==> config.mk <==
export PLATFORM = ihp-sg13g2
export DESIGN_NAME = colour_msg_tx
export DESIGN_NICKNAME = d
export VERILOG_FILES = /design/src/rtl/colour_msg_tx.sv
export SDC_FILE = /design/constraint.sdc
export NUM_CORES = 1
export LEC_CHECK = 0
export ABC_AREA = 1
export BUFFER_PORTS_ARGS = -buffer_cell sg13g2_buf_2
export CORE_UTILIZATION = 60
export DETAILED_ROUTE_END_ITERATION = 10
export GPL_TIMING_DRIVEN = 0
export PLACE_DENSITY = 0.81
export SETUP_SLACK_MARGIN = 0.15
export SKIP_CTS_REPAIR_TIMING = 1
export SYNTH_ARGS = -nofsm -noshare
export SYNTH_HDL_FRONTEND = slang
export SYNTH_SLANG_ARGS = --single-unit
export TNS_END_PERCENT = 1
==> constraint.sdc <==
create_clock -name clk -period 1.85 [get_ports clk]
set_clock_uncertainty 0.1 [all_clocks]
set_input_delay 0.185 -clock clk [delete_from_list [all_inputs] [get_ports clk]]
set_output_delay 0.185 -clock clk [all_outputs]
set_load 0.01 [all_outputs]
==> src/rtl/colour_msg_tx.sv <==
// Colour-change UART announcer: debounces a one-hot colour indication and sends
// "C<colour>\n" (8N1) whenever a newly stable colour differs from the last one sent.
module colour_msg_tx #(
  parameter int unsigned CLK_FREQ      = 50000000,
  parameter int unsigned BAUD          = 115200,
  parameter int unsigned STABLE_CYCLES = 25000000
) (
  input  logic       clk,
  input  logic       rst,
  input  logic       red_led,
  input  logic       green_led,
  input  logic       blue_led,
  output logic       tx,
  output logic       busy,
  output logic [7:0] msg_count
);

  localparam int unsigned CLKS_PER_BIT = CLK_FREQ / BAUD;
  localparam int unsigned BW = (CLKS_PER_BIT > 1) ? $clog2(CLKS_PER_BIT) : 1;
  localparam int unsigned SW = (STABLE_CYCLES > 1) ? $clog2(STABLE_CYCLES) : 1;
  localparam logic [BW-1:0] BAUD_LAST = BW'(CLKS_PER_BIT - 1);
  localparam logic [SW-1:0] STAB_PRE  = SW'(STABLE_CYCLES - 2);
  localparam logic [SW-1:0] STAB_LAST = SW'(STABLE_CYCLES - 1);

  typedef enum logic [1:0] {COL_NONE, COL_R, COL_G, COL_B} colour_t;
  typedef enum logic [1:0] {IDLE, START, DATA, STOP} state_t;

  state_t        state;
  logic          red_q, green_q, blue_q;
  colour_t       dec, prev_dec, last_sent, cur_col, pend_col;
  logic          pend_valid;
  logic [SW-1:0] stab_cnt;
  logic [BW-1:0] baud_cnt;
  logic [1:0]    byte_idx;
  logic [2:0]    bit_idx;
  logic [7:0]    colour_char, cur_byte;
  logic          accept, accept_col;

  always_comb begin
    dec = COL_NONE;
    case ({red_q, green_q, blue_q})
      3'b100:  dec = COL_R;
      3'b010:  dec = COL_G;
      3'b001:  dec = COL_B;
      default: dec = COL_NONE;
    endcase
  end

  // Acceptance coincides with the edge on which the counter steps to STABLE_CYCLES-1.
  assign accept     = (dec == prev_dec) && (stab_cnt == STAB_PRE);
  assign accept_col = accept && (dec != COL_NONE);

  always_comb begin
    colour_char = 8'h42;
    case (cur_col)
      COL_R:   colour_char = 8'h52;
      COL_G:   colour_char = 8'h47;
      default: colour_char = 8'h42;
    endcase
    cur_byte = 8'h0A;
    case (byte_idx)
      2'd0:    cur_byte = 8'h43;
      2'd1:    cur_byte = colour_char;
      default: cur_byte = 8'h0A;
    endcase
  end

  always_ff @(posedge clk) begin
    if (rst) begin
      red_q      <= 1'b0;
      green_q    <= 1'b0;
      blue_q     <= 1'b0;
      prev_dec   <= COL_NONE;
      stab_cnt   <= '0;
      last_sent  <= COL_NONE;
      cur_col    <= COL_NONE;
      pend_col   <= COL_NONE;
      pend_valid <= 1'b0;
      state      <= IDLE;
      baud_cnt   <= '0;
      byte_idx   <= '0;
      bit_idx    <= '0;
      tx         <= 1'b1;
      busy       <= 1'b0;
      msg_count  <= '0;
    end else begin
      red_q   <= red_led;
      green_q <= green_led;
      blue_q  <= blue_led;

      if (dec != prev_dec) begin
        prev_dec <= dec;
        stab_cnt <= '0;
      end else if (stab_cnt != STAB_LAST) begin
        stab_cnt <= stab_cnt + 1'b1;
      end

      // Requests arriving mid-message: newest wins, and the colour already on the wire is dropped.
      if (state != IDLE && accept_col) begin
        pend_valid <= (dec != cur_col);
        pend_col   <= dec;
      end

      case (state)
        IDLE: begin
          tx         <= 1'b1;
          busy       <= 1'b0;
          baud_cnt   <= '0;
          pend_valid <= 1'b0;
          if (accept_col && dec != last_sent) begin
            state     <= START;
            tx        <= 1'b0;
            busy      <= 1'b1;
            cur_col   <= dec;
            last_sent <= dec;
            byte_idx  <= '0;
          end else if (pend_valid && pend_col != last_sent) begin
            state     <= START;
            tx        <= 1'b0;
            busy      <= 1'b1;
            cur_col   <= pend_col;
            last_sent <= pend_col;
            byte_idx  <= '0;
          end
        end
        START: begin
          if (baud_cnt == BAUD_LAST) begin
            baud_cnt <= '0;
            bit_idx  <= '0;
            state    <= DATA;
            tx       <= cur_byte[0];
          end else begin
            baud_cnt <= baud_cnt + 1'b1;
          end
        end
        DATA: begin
          if (baud_cnt == BAUD_LAST) begin
            baud_cnt <= '0;
            if (bit_idx == 3'd7) begin
              state <= STOP;
              tx    <= 1'b1;
            end else begin
              bit_idx <= bit_idx + 3'd1;
              tx      <= cur_byte[bit_idx + 3'd1];
            end
          end else begin
            baud_cnt <= baud_cnt + 1'b1;
          end
        end
        STOP: begin
          if (baud_cnt == BAUD_LAST) begin
            baud_cnt <= '0;
            if (byte_idx == 2'd2) begin
              state     <= IDLE;
              tx        <= 1'b1;
              busy      <= 1'b0;
              msg_count <= msg_count + 8'd1;
            end else begin
              byte_idx <= byte_idx + 2'd1;
              state    <= START;
              tx       <= 1'b0;
            end
          end else begin
            baud_cnt <= baud_cnt + 1'b1;
          end
        end
        default: state <= IDLE;
      endcase
    end
  end

endmodule
# After elaboration in Yosys (flattened, before gate mapping)
# Cells that the tools add are included.
dict set report totals {
  register_bits 61
  input_bits 5
  out_inout_bits 10
  wordCells 108
}
dict set report classes {
  addsub 5
  order_cmp 1
  eq_ne 26
  mux 39
  reduce_logical 22
}
# cell n
set ops {}
lappend ops {{$add 25x1->25 const B} 1}
lappend ops {{$eq 25x25->1 const B} 1}
lappend ops {{$ne 25x25->1 const B} 1}
lappend ops {{$mux 2} 12}
lappend ops {{$pmux 9 s2} 1}
lappend ops {{$pmux 8 s2} 1}
lappend ops {{$ne 2x2->1 const B} 7}
lappend ops {{$mux 1} 13}
lappend ops {{$pmux 5 s2} 1}
lappend ops {{$reduce_bool 2->1} 5}
lappend ops {{$add 9x1->9 const B} 1}
lappend ops {{$eq 9x9->1 const B} 1}
lappend ops {{$mux 3} 3}
lappend ops {{$mux 9} 1}
lappend ops {{$reduce_and 3->1} 3}
lappend ops {{$add 8x1->8 const B} 1}
lappend ops {{$eq 2x2->1 const B} 4}
lappend ops {{$pmux 2 s4} 1}
lappend ops {{$reduce_and 4->1} 2}
lappend ops {{$eq 2x1->1 const B} 3}
lappend ops {{$eq 3x3->1 const B} 2}
lappend ops {{$ne 2x2->1} 3}
lappend ops {{$pmux 2 s3} 1}
lappend ops {{$pmux 3 s2} 1}
lappend ops {{other kinds (17)} 23}

# Logic depth before layout (Yosys ltp)
# Gate-level depths: netlist (run 1).
dict set report depth {
  ltp_word 8
  depth_mapped 13
  mapped_depth_nobuf 13
}

# Least setup slack after synthesis (run 1)
# No wires, ideal clock.
dict set report synth_timing {
  kind {reg2reg}
  start {register stab_cnt[1]}
  end {register stab_cnt[19]}
  setup_time_ns 0.126
  arrival_ns 1.124
  t_required_ns 1.624
  path_slack_ns 0.500
  stages_incl_launch_ff 13
  n_path_buf 0
  period_less_slack_ns 1.350
  path_cell_list {dfrbpq_1 nand2_2 nor2_2 nand2_2 nor2b_2 nand2_2 nor3_2 nand2_2 nor2_2 nand2_2 nor2b_2 and2_1 nor3_2}
}
dict set report synth_between {
  elab_chain_len 1
  word_cells_on_any_way 2
  cone_classes {add/sub (1); eq/ne (1)}
}
# element line_no
set synth_rtl {}
lappend synth_rtl {{from (decl)} 32} ;# logic [SW-1:0] stab_cnt;
lappend synth_rtl {{from (signal assigned)} 95} ;# stab_cnt <= stab_cnt + 1'b1;
lappend synth_rtl {{$add 25x1->25 or $ne 25x25->1 (tied branches)} {95, 94}}
# Parallel ways exist; a longest one is shown, timed or not.
# A chain may end at the register's enable or synchronous reset.

# Worst setup path in the final report (run 1)
dict set report layout_timing {
  start {register blue_q}
  end {register stab_cnt[16]}
}
dict set report layout_between {
  elab_chain_len 4
  word_cells_on_any_way 6
  cone_classes {eq/ne (4); mux (1); reduce/logical (1)}
}
# element line_no
set layout_rtl {}
lappend layout_rtl {{from (decl)} 29} ;# logic red_q, green_q, blue_q;
lappend layout_rtl {{from (signal assigned)} 89} ;# blue_q <= blue_led;
lappend layout_rtl {{$eq 3x1->1, or another cell as far along} 41} ;# case ({red_q, green_q, blue_q})
lappend layout_rtl {{$pmux 2 s3 *} 41}
lappend layout_rtl {{$ne 2x2->1 *} 91} ;# if (dec != prev_dec) begin
lappend layout_rtl {{$reduce_or 2->1 (no line) *} n/a}
# Mark *: on every way between the ends. The rest lies on a longest branch, timed or not.

==> summary.txt, run 1 <==
Synthesis
  – Synth top area share: 51.57%
  – #FFs+latches synth: between 60 and 70
  – Mapped Area: 0.005795 mm²
  – Seq/Total Area, Yosys: between 50% and 60%
  – Cell taking the most area after synthesis: dfrbpq_1
  – Syn Area/Cell: about 15 µm²
  – Largest cells by area after synthesis: dfrbpq_1 (52%), nor2_1 (7.5%), nand2_1 (6.6%)
  – Dominant synthesized flop cell: dfrbpq_1
  – Unique masters post-synth: 27
  – Synth warn: 1
  – Mapped Cells: 396

Routing
  – DRC errors left: 0
  – Via-to-Cell Ratio: about 5.3
  – Post-route ant nets: 0
  – Detail Route Metal4 WL: 247 µm
  – Routed wl Metal3: 3699 µm
  – DR pass1 iterations: 4
  – Final wirelength: about 8700 µm
  – Initial drt markers: between 200 and 300
  – DRT Metal2 WL: approximately 4800 µm
  – Avg WL per Cell: 17.31 µm
  – Via Count: approximately 2.7k

Setup path
  – Critical path's slowest cell: dfrbpq_1
  – Worst-path fanout max: 8
  – Setup crit end kind: register
  – CP Cell Sequence: nand2b_1 -> nand2_2 -> nand2_1 -> nand2_1 -> nor2_1 -> inv_1 -> nor2_1 -> inv_1 -> buf_1 -> buf_1 -> nor3_1
  – Critical path class: register to register
  – Setup crit start kind: register
  – CP arrival: 1.66 ns
  – Worst R2R Path Depth: 11
  – Crit path largest cell delay: 0.21 ns
  – Worst path required time: roughly 1.9 ns

Pwr
  – Combinational power share: 3.2%
  – Clock share of power: between 30% and 40%
  – VDD IR-drop max: about 3.5 mV
  – Switching portion of total power: 14.82%
  – Flop pwr share: approximately 62%
  – Pwr dens: 425.9 mW/mm²
  – Int Pwr: around 2500 µW
  – NetSw: between 400 and 500 µW
  – Leakage: 0.1799 µW

Timing
  – Setup-failing EPs final: 0
  – Slew headroom: roughly nine tenths
  – RSZ-0062 raised after global routing: yes
  – Final Slew Violations: 0
  – Final Cycle Share: a little over four fifths
  – Slew @ Worst Pin: ~0.26 ns
  – Pins over their fanout limit: 1
  – FMAX: 637.9 MHz
  – Final min period: between 1.5 and 2 ns
  – Final hold viol count: 0
  – TNS Setup: 0 ns

Run
  – Max cap viols: 0

Place
  – HPWL Detailed: between 6000 and 7000 µm
  – IO buf count: 13
  – Placer Congestion: ~0.48

Outcome
  – Status: complete, but fails checks
  – Failing checks: fanout limit

GRT
  – Initial antenna violation count: 0
  – First-pass GRT wire length: about 14,000 µm
  – Vias in the first global route: ~2.6k
  – Overflow after GRT: 0
  – All-Layer GR Usage: under 10%
  – Largest net degree at the start of global routing: 17

Die
  – Effective utilization at floorplan: about 63%
  – Ports: 15
  – Die area: about 0.018 mm²
  – Die Ht: approximately 130 µm
  – Core footprint: ~0.0093 mm²
  – Row count: 25
  – Tapcell Cnt: 0
  – Width of the die: 133.3 µm

Clock tree
  – CTS Buf Count: 17
  – CTS root buffer: buf_4
  – Maximum clock insertion buffer count: 2
  – Clk pin slew, worst setup/hold paths: roughly 0.030 ns
  – Clk sinks: 61
  – CTS H-tree lvls: 4
  – Worst-skew pair later-pin latency: approximately 0.33 ns
  – TritonCTS clock tree: done

Final layout
  – Diode count: 0
  – Share of post-route cells with drive strength above 1: a little under an eighth
  – Commonest cells after routing, fill and taps aside: dfrbpq_1 (61), tiehi (61), nor2_1 (60), inv_1 (56), nand2_1 (53)
  – P&R area growth vs syn: 18.94%
  – Util after Layout: 74.49%
  – Final #Nets: between 500 and 600

Hold path
  – Worst Hold Path Cells: 3
  – Min-Delay Path Class: primary input to register
[power by group through the flow]
| stage | logic, µW | registers [µW] | clock network (µW) |
|---|---|---|---|
| floorplan | 59.5 | 1840 | 0 |
| global placement | 81.6 | 1840 | 0 |
| detailed placement | 87.0 | 1840 | 0 |
| CTS | 87.7 | 1830 | 1040 |
| global route | 106 | 1830 | 1090 |
| finish | 92.9 | 1830 | 1020 |
[flip-flops by register name (all words and copies together), names as in the netlist]
register    count
red_q           1
blue_q          1
prev_dec        2
bit_idx         3
pend_col        2
tx              1
pend_valid      1
baud_cnt        9
cur_col         2
state           2
msg_count       8
byte_idx        2
stab_cnt       25
green_q         1
busy            1
[cells in the mapped netlist, drive strengths merged, types with 5 or more instances]
master / number
nor3: 46
nand3: 15
inv: 54
nand2: 65
buf: 5
nor2: 64
o21ai: 14
xnor2: 5
dfrbpq: 61
a21oi: 29
and2: 5
nor2b: 13
[path summary, 6_finish.rpt]
check	from	endpoint	slack (ns)
min	rst	state[1]	0.03
min reg2reg	baud_cnt[0]	baud_cnt[0]	0.19
max reg2reg	blue_q	stab_cnt[16]	0.28
max	blue_q	stab_cnt[16]	0.28
[kinds of logic (layout without fill, tap and decap cells)]
group	after synthesis	count (layout)	share of synthesized area (%)
compound gates	45	45	7.263
xor+xnor	9	9	2.254
buf+inv	59	106	5.730
flops	61	61	51.57
other cells	1	61	0.1252
simple gates	221	221	33.06
[critical path, delay by kind of cell (launching register included)]
kind                   cells  cell delay, ns
buffers and inverters      4            0.48
DFF                        1            0.21
and+or+nand+nor            7            0.63
[through the flow]
| step | std cells | instance area (µm²) | hold WS, ns | setup slack, ns | total power [µW] |
|---|---|---|---|---|---|
| finish | 503 | 6893 | 0.02530 | 0.2824 | 2936 |
| global route | 503 | 6893 | 0.01855 | 0.09013 | 3029 |
| CTS | 494 | 6793 | -0.1046 | 0.2638 | 2951 |
| detailed placement | 474 | 6385 | 0.1827 | 0.2728 | 1932 |
| global placement | 469 | 6349 | 0.1738 | 0.3299 | 1924 |
| floorplan | 456 | 6231 | 0.1586 | 0.5001 | 1902 |
[area by class of cell]
cell class | instances | area (µm²)
inverters | 54 | 295.7
flip-flops and latches | 61 | 2988
multi-input cells | 275 | 2468
repair buffers | 27 | 254.0
tie cells | 61 | 442.7
clock inverters | 3 | 16.33
plain buffers | 5 | 36.29
clock buffers | 17 | 391.9
fillers | 436 | 2361
[metal layers]
metal | track usage, % | share of wire (%) | up-vias
Metal1 | - | - | 1480
Metal2 | 18.78 | 55 | 1132
Metal3 | 11.17 | 42 | 43
Metal4 | 0 | 2.8 | 0
Metal5 | 0 | 0 | -
No activity file was read; power rests on OpenSTA's default activity.
==> inputs of run 2 (changes only) <==
==> constraint.sdc (replaced) <==
create_clock -name clk -period 1.45 [get_ports clk]
set_clock_uncertainty 0.1 [all_clocks]
set_input_delay 0.145 -clock clk [delete_from_list [all_inputs] [get_ports clk]]
set_output_delay 0.145 -clock clk [all_outputs]
set_load 0.01 [all_outputs]
==> summary.txt, run 2 (synthesis results as in run 1) <==
Final layout
  – Multi-input gate area: 0.002609 mm²
  – P&R area growth vs syn: 25.74%
  – Share of post-route cells with drive strength above 1: between 20 and 25%
  – Commonest cells after routing, fill and taps aside: tiehi (61), nor2_1 (50), inv_1 (49), dfrbpq_1 (49), nand2_1 (46)
  – Register area: ~0.0030 mm²
  – Most flops, register: stab_cnt
  – Layout Cells excl Fill: about 530
  – Max reg flops: 25
  – Regs by FF count: stab_cnt: 25 flops, baud_cnt: 9 flops, msg_count: 8 flops
  – Most common cell after layout, fill and taps aside: tiehi
  – Diode count: 0
  – Final #Nets: ~530
  – Fillers: 413

Timing
  – Final hold viol count: 0
  – Slew headroom: between 80 and 90%
  – Final Cycle Share: 102.0%
  – RSZ-0062 raised after global routing: yes
  – Final min period: between 1 and 1.5 ns
  – FMAX: 676.0 MHz
  – Final Slew Violations: 0
  – Slew @ Worst Pin: approximately 0.26 ns
  – Final worst slack: -0.02924 ns
  – Pins over their fanout limit: 1
  – Setup-failing EPs final: 5

Outcome
  – Failing checks: fanout limit, setup timing
  – Status: complete, but fails checks

Hold path
  – Min-Delay Path Class: register to register
  – Hold path startpoint: baud_cnt[0]
  – Hold-critical path endpoint: baud_cnt[0]
  – Worst Hold Path Cells: 1

Pwr
  – VDD IR-drop max: ~6.5 mV
  – Flop pwr share: roughly three fifths
  – Clock share of power: approximately 35%
  – Total power draw: 3789 µW
  – Pwr dens: around 520 mW/mm²
  – Combinational power share: under 10%
  – Leakage: between 0.15 and 0.2 µW
  – Int Pwr: approximately 3200 µW
  – Switching portion of total power: about 15%
  – NetSw: about 580 µW

Die
  – Die Ht: 133.3 µm
  – Core footprint: between 0.009 and 0.01 mm²
  – Die area: about 0.018 mm²
  – Effective utilization at floorplan: between 60 and 70%
  – Tapcell Cnt: 0
  – Row count: 25
  – Ports: 15
  – Width of the die: between 100 and 150 µm

Clock tree
  – CTS root buffer: buf_4
  – CTS Buf Count: 17
  – Clk pin slew, worst setup/hold paths: about 0.030 ns
  – TritonCTS clock tree: done
  – Clk sinks: slightly above 60
  – CTS H-tree lvls: 4
  – Maximum clock insertion buffer count: 2
  – Worst-skew pair later-pin latency: ~0.33 ns

Setup path
  – Worst Setup SP: stab_cnt[16]
  – Worst R2R Path Depth: 12
  – Critical path class: register to register
  – FF-to-FF End: cur_col[1]
  – Reg2reg setup slack: -0.03 ns
  – Worst path required time: 1.56 ns
  – Setup crit start kind: register
  – CP arrival: 1.59 ns
  – CP bufs+invs: 3
  – CP Cell Sequence: inv_1 -> nor2_1 -> nand2_1 -> nor2_2 -> nand2_2 -> nor3_2 -> nand3_1 -> buf_1 -> buf_1 -> o21ai_1 -> o21ai_1 -> a21oi_1
  – Critical path's slowest cell: dfrbpq_1
  – Setup crit end kind: register
  – Crit path largest cell delay: ~0.19 ns
  – Worst-path fanout max: 3
  – Reg2Reg Launch Point: stab_cnt[16]
  – Critical path's top delay family: simple AND/OR/NAND/NOR gates

GRT
  – Initial antenna violation count: 0
  – Overflow after GRT: 0
  – All-Layer GR Usage: between 7 and 8%
  – First-pass GRT wire length: between 10,000 and 15,000 µm
  – Vias in the first global route: roughly 2.6k
  – Largest net degree at the start of global routing: 17

Place
  – Cells after DPL: approximately 470
  – HPWL Detailed: 6525 µm
  – IO buf count: 13
  – Placer Congestion: approximately 0.48
  – Dpl ws: -0.1246 ns

Routing
  – Via Count: ~2.8k
  – DR pass1 iterations: 4
  – Via-to-Cell Ratio: 5.368
  – Avg WL per Cell: approximately 18 µm
  – DRC errors left: 0
  – Final wirelength: ~9500 µm
  – Initial drt markers: roughly 220
  – Post-route ant nets: 0

Run
  – Max cap viols: 0
-- run 2: routing by layer --
| layer | GRT usage, % | wire length [µm] |
|---|---|---|
| Metal2 | 18.62 | 5206 |
| Metal3 | 11.15 | 3874 |
| Metal4 | 0 | 449 |
| Metal5 | 0 | 0 |
-- run 2: through the flow --
step / area (µm²) / util, % / TNS, ns / hold WS (ns)
final: 7287 / 78.75 / -0.09560 / 0.1701
after floorplan: 6231 / - / 0 / 0.1351
after CTS: 6793 / 73.41 / -1.988 / -0.1446
after global placement: 6349 / 68.61 / -0.5104 / 0.1734
after detailed placement: 6385 / 69.00 / -1.523 / 0.1805
after global routing: 7287 / 78.75 / -2.208 / 0.1853
-- run 2: worst max-delay path by stage --
stage                         endpoint  cells past startpoint
after detailed placement  stab_cnt[21]                     12
final                       cur_col[1]                     12
after CTS                 stab_cnt[21]                     12
after floorplan           stab_cnt[19]                     12
after global routing      stab_cnt[20]                     12
after global placement     byte_idx[0]                     11
-- run 2: power by group through the flow --
| stage | sequential, µW | clock (µW) | combinational [µW] |
|---|---|---|---|
| finish | 2340 | 1310 | 141 |
| global route | 2340 | 1410 | 157 |
| CTS | 2330 | 1340 | 111 |
| detailed placement | 2350 | 0 | 110 |
| global placement | 2350 | 0 | 104 |
| floorplan | 2350 | 0 | 75.9 |
-- run 2: cell type report --
cell class,instances,share of cell area (%)
Sequential cell,61,41.31
Clock buffer,17,5.378
Tie cell,61,6.076
Inverter,54,4.233
Clock inverter,3,0.2241
Buffer,5,0.5229
Multi-Input combinational cell,275,35.81
Timing Repair Buffer,51,6.449
==> inputs of run 3 (changes only) <==
--- a/config.mk
+++ b/config.mk
@@ -6,11 +6,11 @@
 export NUM_CORES = 1
 export LEC_CHECK = 0
 export ABC_AREA = 1
-export BUFFER_PORTS_ARGS = -buffer_cell sg13g2_buf_2
 export CORE_UTILIZATION = 60
 export DETAILED_ROUTE_END_ITERATION = 10
+export DONT_BUFFER_PORTS = 1
 export GPL_TIMING_DRIVEN = 0
-export PLACE_DENSITY = 0.81
+export PLACE_DENSITY = 0.79
 export SETUP_SLACK_MARGIN = 0.15
 export SKIP_CTS_REPAIR_TIMING = 1
 export SYNTH_ARGS = -nofsm -noshare
==> summary.txt, run 3 (synthesis results as in run 1) <==
Routing
  – Via-to-Cell Ratio: 5.407
  – Avg WL per Cell: ~17 µm
  – Via Count: between 2k and 3k
  – Initial drt markers: approximately 140
  – Final wirelength: just under 9000 µm
  – DRC errors left: 0
  – DR pass1 iterations: 4
  – Post-route ant nets: 0

GRT
  – Initial antenna violation count: 0
  – First-pass GRT wire length: about 14,000 µm
  – Overflow after GRT: 0
  – Largest net degree at the start of global routing: 17
  – All-Layer GR Usage: under 10%
  – Vias in the first global route: roughly 2.6k

Timing
  – Final worst slack: -0.03082 ns
  – Slew headroom: 87.45%
  – Final Cycle Share: 102.1%
  – Slew @ Worst Pin: 0.3148 ns
  – Final Slew Violations: 0
  – TNS Setup: -0.07805 ns
  – Final hold viol count: 0
  – Setup-failing EPs final: 3
  – Pins over their fanout limit: 1
  – Min Hold Slack: roughly 0.17 ns
  – FMAX: 675.3 MHz
  – Final min period: 1.481 ns
  – RSZ-0062 raised after global routing: yes

Clock tree
  – CTS root buffer: buf_4
  – TritonCTS clock tree: done
  – Clk sinks: 61
  – Worst-skew pair later-pin latency: 0.33 ns
  – CTS Buf Count: 17
  – CTS H-tree lvls: 4
  – Clk pin slew, worst setup/hold paths: around 0.03 ns
  – Maximum clock insertion buffer count: 2

Pwr
  – Int Pwr: between 3000 and 4000 µW
  – NetSw: around 570 µW
  – VDD IR-drop max: between 5 and 6 mV
  – Leakage: between 0.15 and 0.2 µW
  – Clock share of power: 34.5%
  – Switching portion of total power: between 15 and 20%
  – Flop pwr share: 62.1%
  – Combinational power share: roughly 3.5%
  – Pwr dens: between 500 and 600 mW/mm²

Setup path
  – Critical path's slowest cell: dfrbpq_1
  – CP arrival: roughly 1.6 ns
  – Critical path's top delay family: simple AND/OR/NAND/NOR gates
  – Critical path class: register to register
  – Worst Setup SP: stab_cnt[4]
  – Worst path required time: 1.56 ns
  – CP bufs+invs: 1
  – Setup crit end kind: register
  – Critical path's most frequent cell: nand2_2
  – Setup crit start kind: register
  – Reg2Reg Launch Point: stab_cnt[4]
  – Crit path largest cell delay: between 0.2 and 0.25 ns
  – CP Cell Sequence: nand2_2 -> inv_2 -> nand2_2 -> nor2b_2 -> nand2_2 -> nor3_2 -> nand2_2 -> nor2_2 -> nand2_2 -> nor2b_2 -> and2_1 -> nor3_2
  – Worst-path fanout max: 4

Final layout
  – Fillers: ~400
  – Max reg flops: 25
  – Regs by FF count: stab_cnt: 25 flops, baud_cnt: 9 flops, msg_count: 8 flops
  – Diode count: 0
  – P&R area growth vs syn: 23.36%
  – Post-route cell area: a little over 0.007 mm²
  – Register area: around 0.0030 mm²
  – Commonest cells after routing, fill and taps aside: tiehi (61), nor2_1 (50), dfrbpq_1 (49), inv_1 (46), nand2_1 (43)
  – Share of post-route cells with drive strength above 1: a little over a fifth
  – Final #Nets: between 500 and 600
  – Most flops, register: stab_cnt
  – Most common cell after layout, fill and taps aside: tiehi
  – Multi-input gate area: 0.002635 mm²

Place
  – IO buf count: 0
  – HPWL Detailed: between 6000 and 7000 µm
  – Placed Area: approximately 0.0063 mm²
  – Placer Congestion: about 0.49

Die
  – Die Ht: roughly 130 µm
  – Core footprint: about 0.009 mm²
  – Ports: 15
  – Row count: 25
  – Effective utilization at floorplan: ~63%
  – Tapcell Cnt: 0
  – Width of the die: between 100 and 150 µm
  – Die area: ~0.018 mm²

Hold path
  – Hold path startpoint: baud_cnt[0]
  – Min-Delay Path Class: register to register

Outcome
  – Failing checks: fanout limit, setup timing
  – Status: complete, but fails checks

Run
  – Max cap viols: 0
==> run 3: cell count changes in the layout (fill, tap and decap cells not counted), sizes merged <==
| cell | change |
|---|---|
| buf | -23 |
==> run 3: layout make-up <==
class,count,share of cell area [%]
tie,61,6.193
buffer,5,0.9645
clock inverter,3,0.2284
clock buffer,17,5.482
sequential,61,42.11
inverter,54,4.391
timing repair buffer,28,3.782
multi-input combinational,275,36.85
==> run 3: path summary, 6_finish.rpt <==
check | to | slack [ns] | cells after the start
worst max-delay path | stab_cnt[19] | -0.03 | 12
worst min-delay path | baud_cnt[0] | 0.17 | 1
worst max register to register | stab_cnt[19] | -0.03 | 12
worst min register to register | baud_cnt[0] | 0.17 | 1
==> run 3: stage by stage <==
stage                     total power, µW  worst slack [ns]  util, %  std cells
after floorplan                      2427            0.1001        -        456
after global placement               2446          -0.07212    67.33        456
after detailed placement             2453           -0.1105    67.73        461
after CTS                            3756           -0.1348    72.14        481
after global routing                 3889           -0.1563    77.25        504
final                                3773          -0.03082    77.25        504
==> run 3: metal layers <==
| layer | wire [µm] | vias up | GRT usage (%) |
|---|---|---|---|
| Metal5 | 0 | - | 0 |
| Metal4 | 192 | 0 | 0 |
| Metal3 | 3748 | 48 | 11.69 |
| Metal2 | 4820 | 1195 | 17.06 |
| Metal1 | - | 1482 | - |
==> run 3: worst register-to-register path, delay by kind of cell (launching register included) <==
family | cells | stage delay [ns]
buffers and inverters | 1 | 0.06
AND/OR/NAND/NOR | 11 | 0.97
flip-flops | 1 | 0.22
==> run 3: power groups by stage <==
stage | sequential [µW] | combinational [µW] | clock [µW]
CTS | 2330 | 96.2 | 1320
detailed placement | 2360 | 95.9 | 0
finish | 2340 | 131 | 1300
global placement | 2360 | 90.0 | 0
global route | 2340 | 146 | 1400
floorplan | 2350 | 75.9 | 0
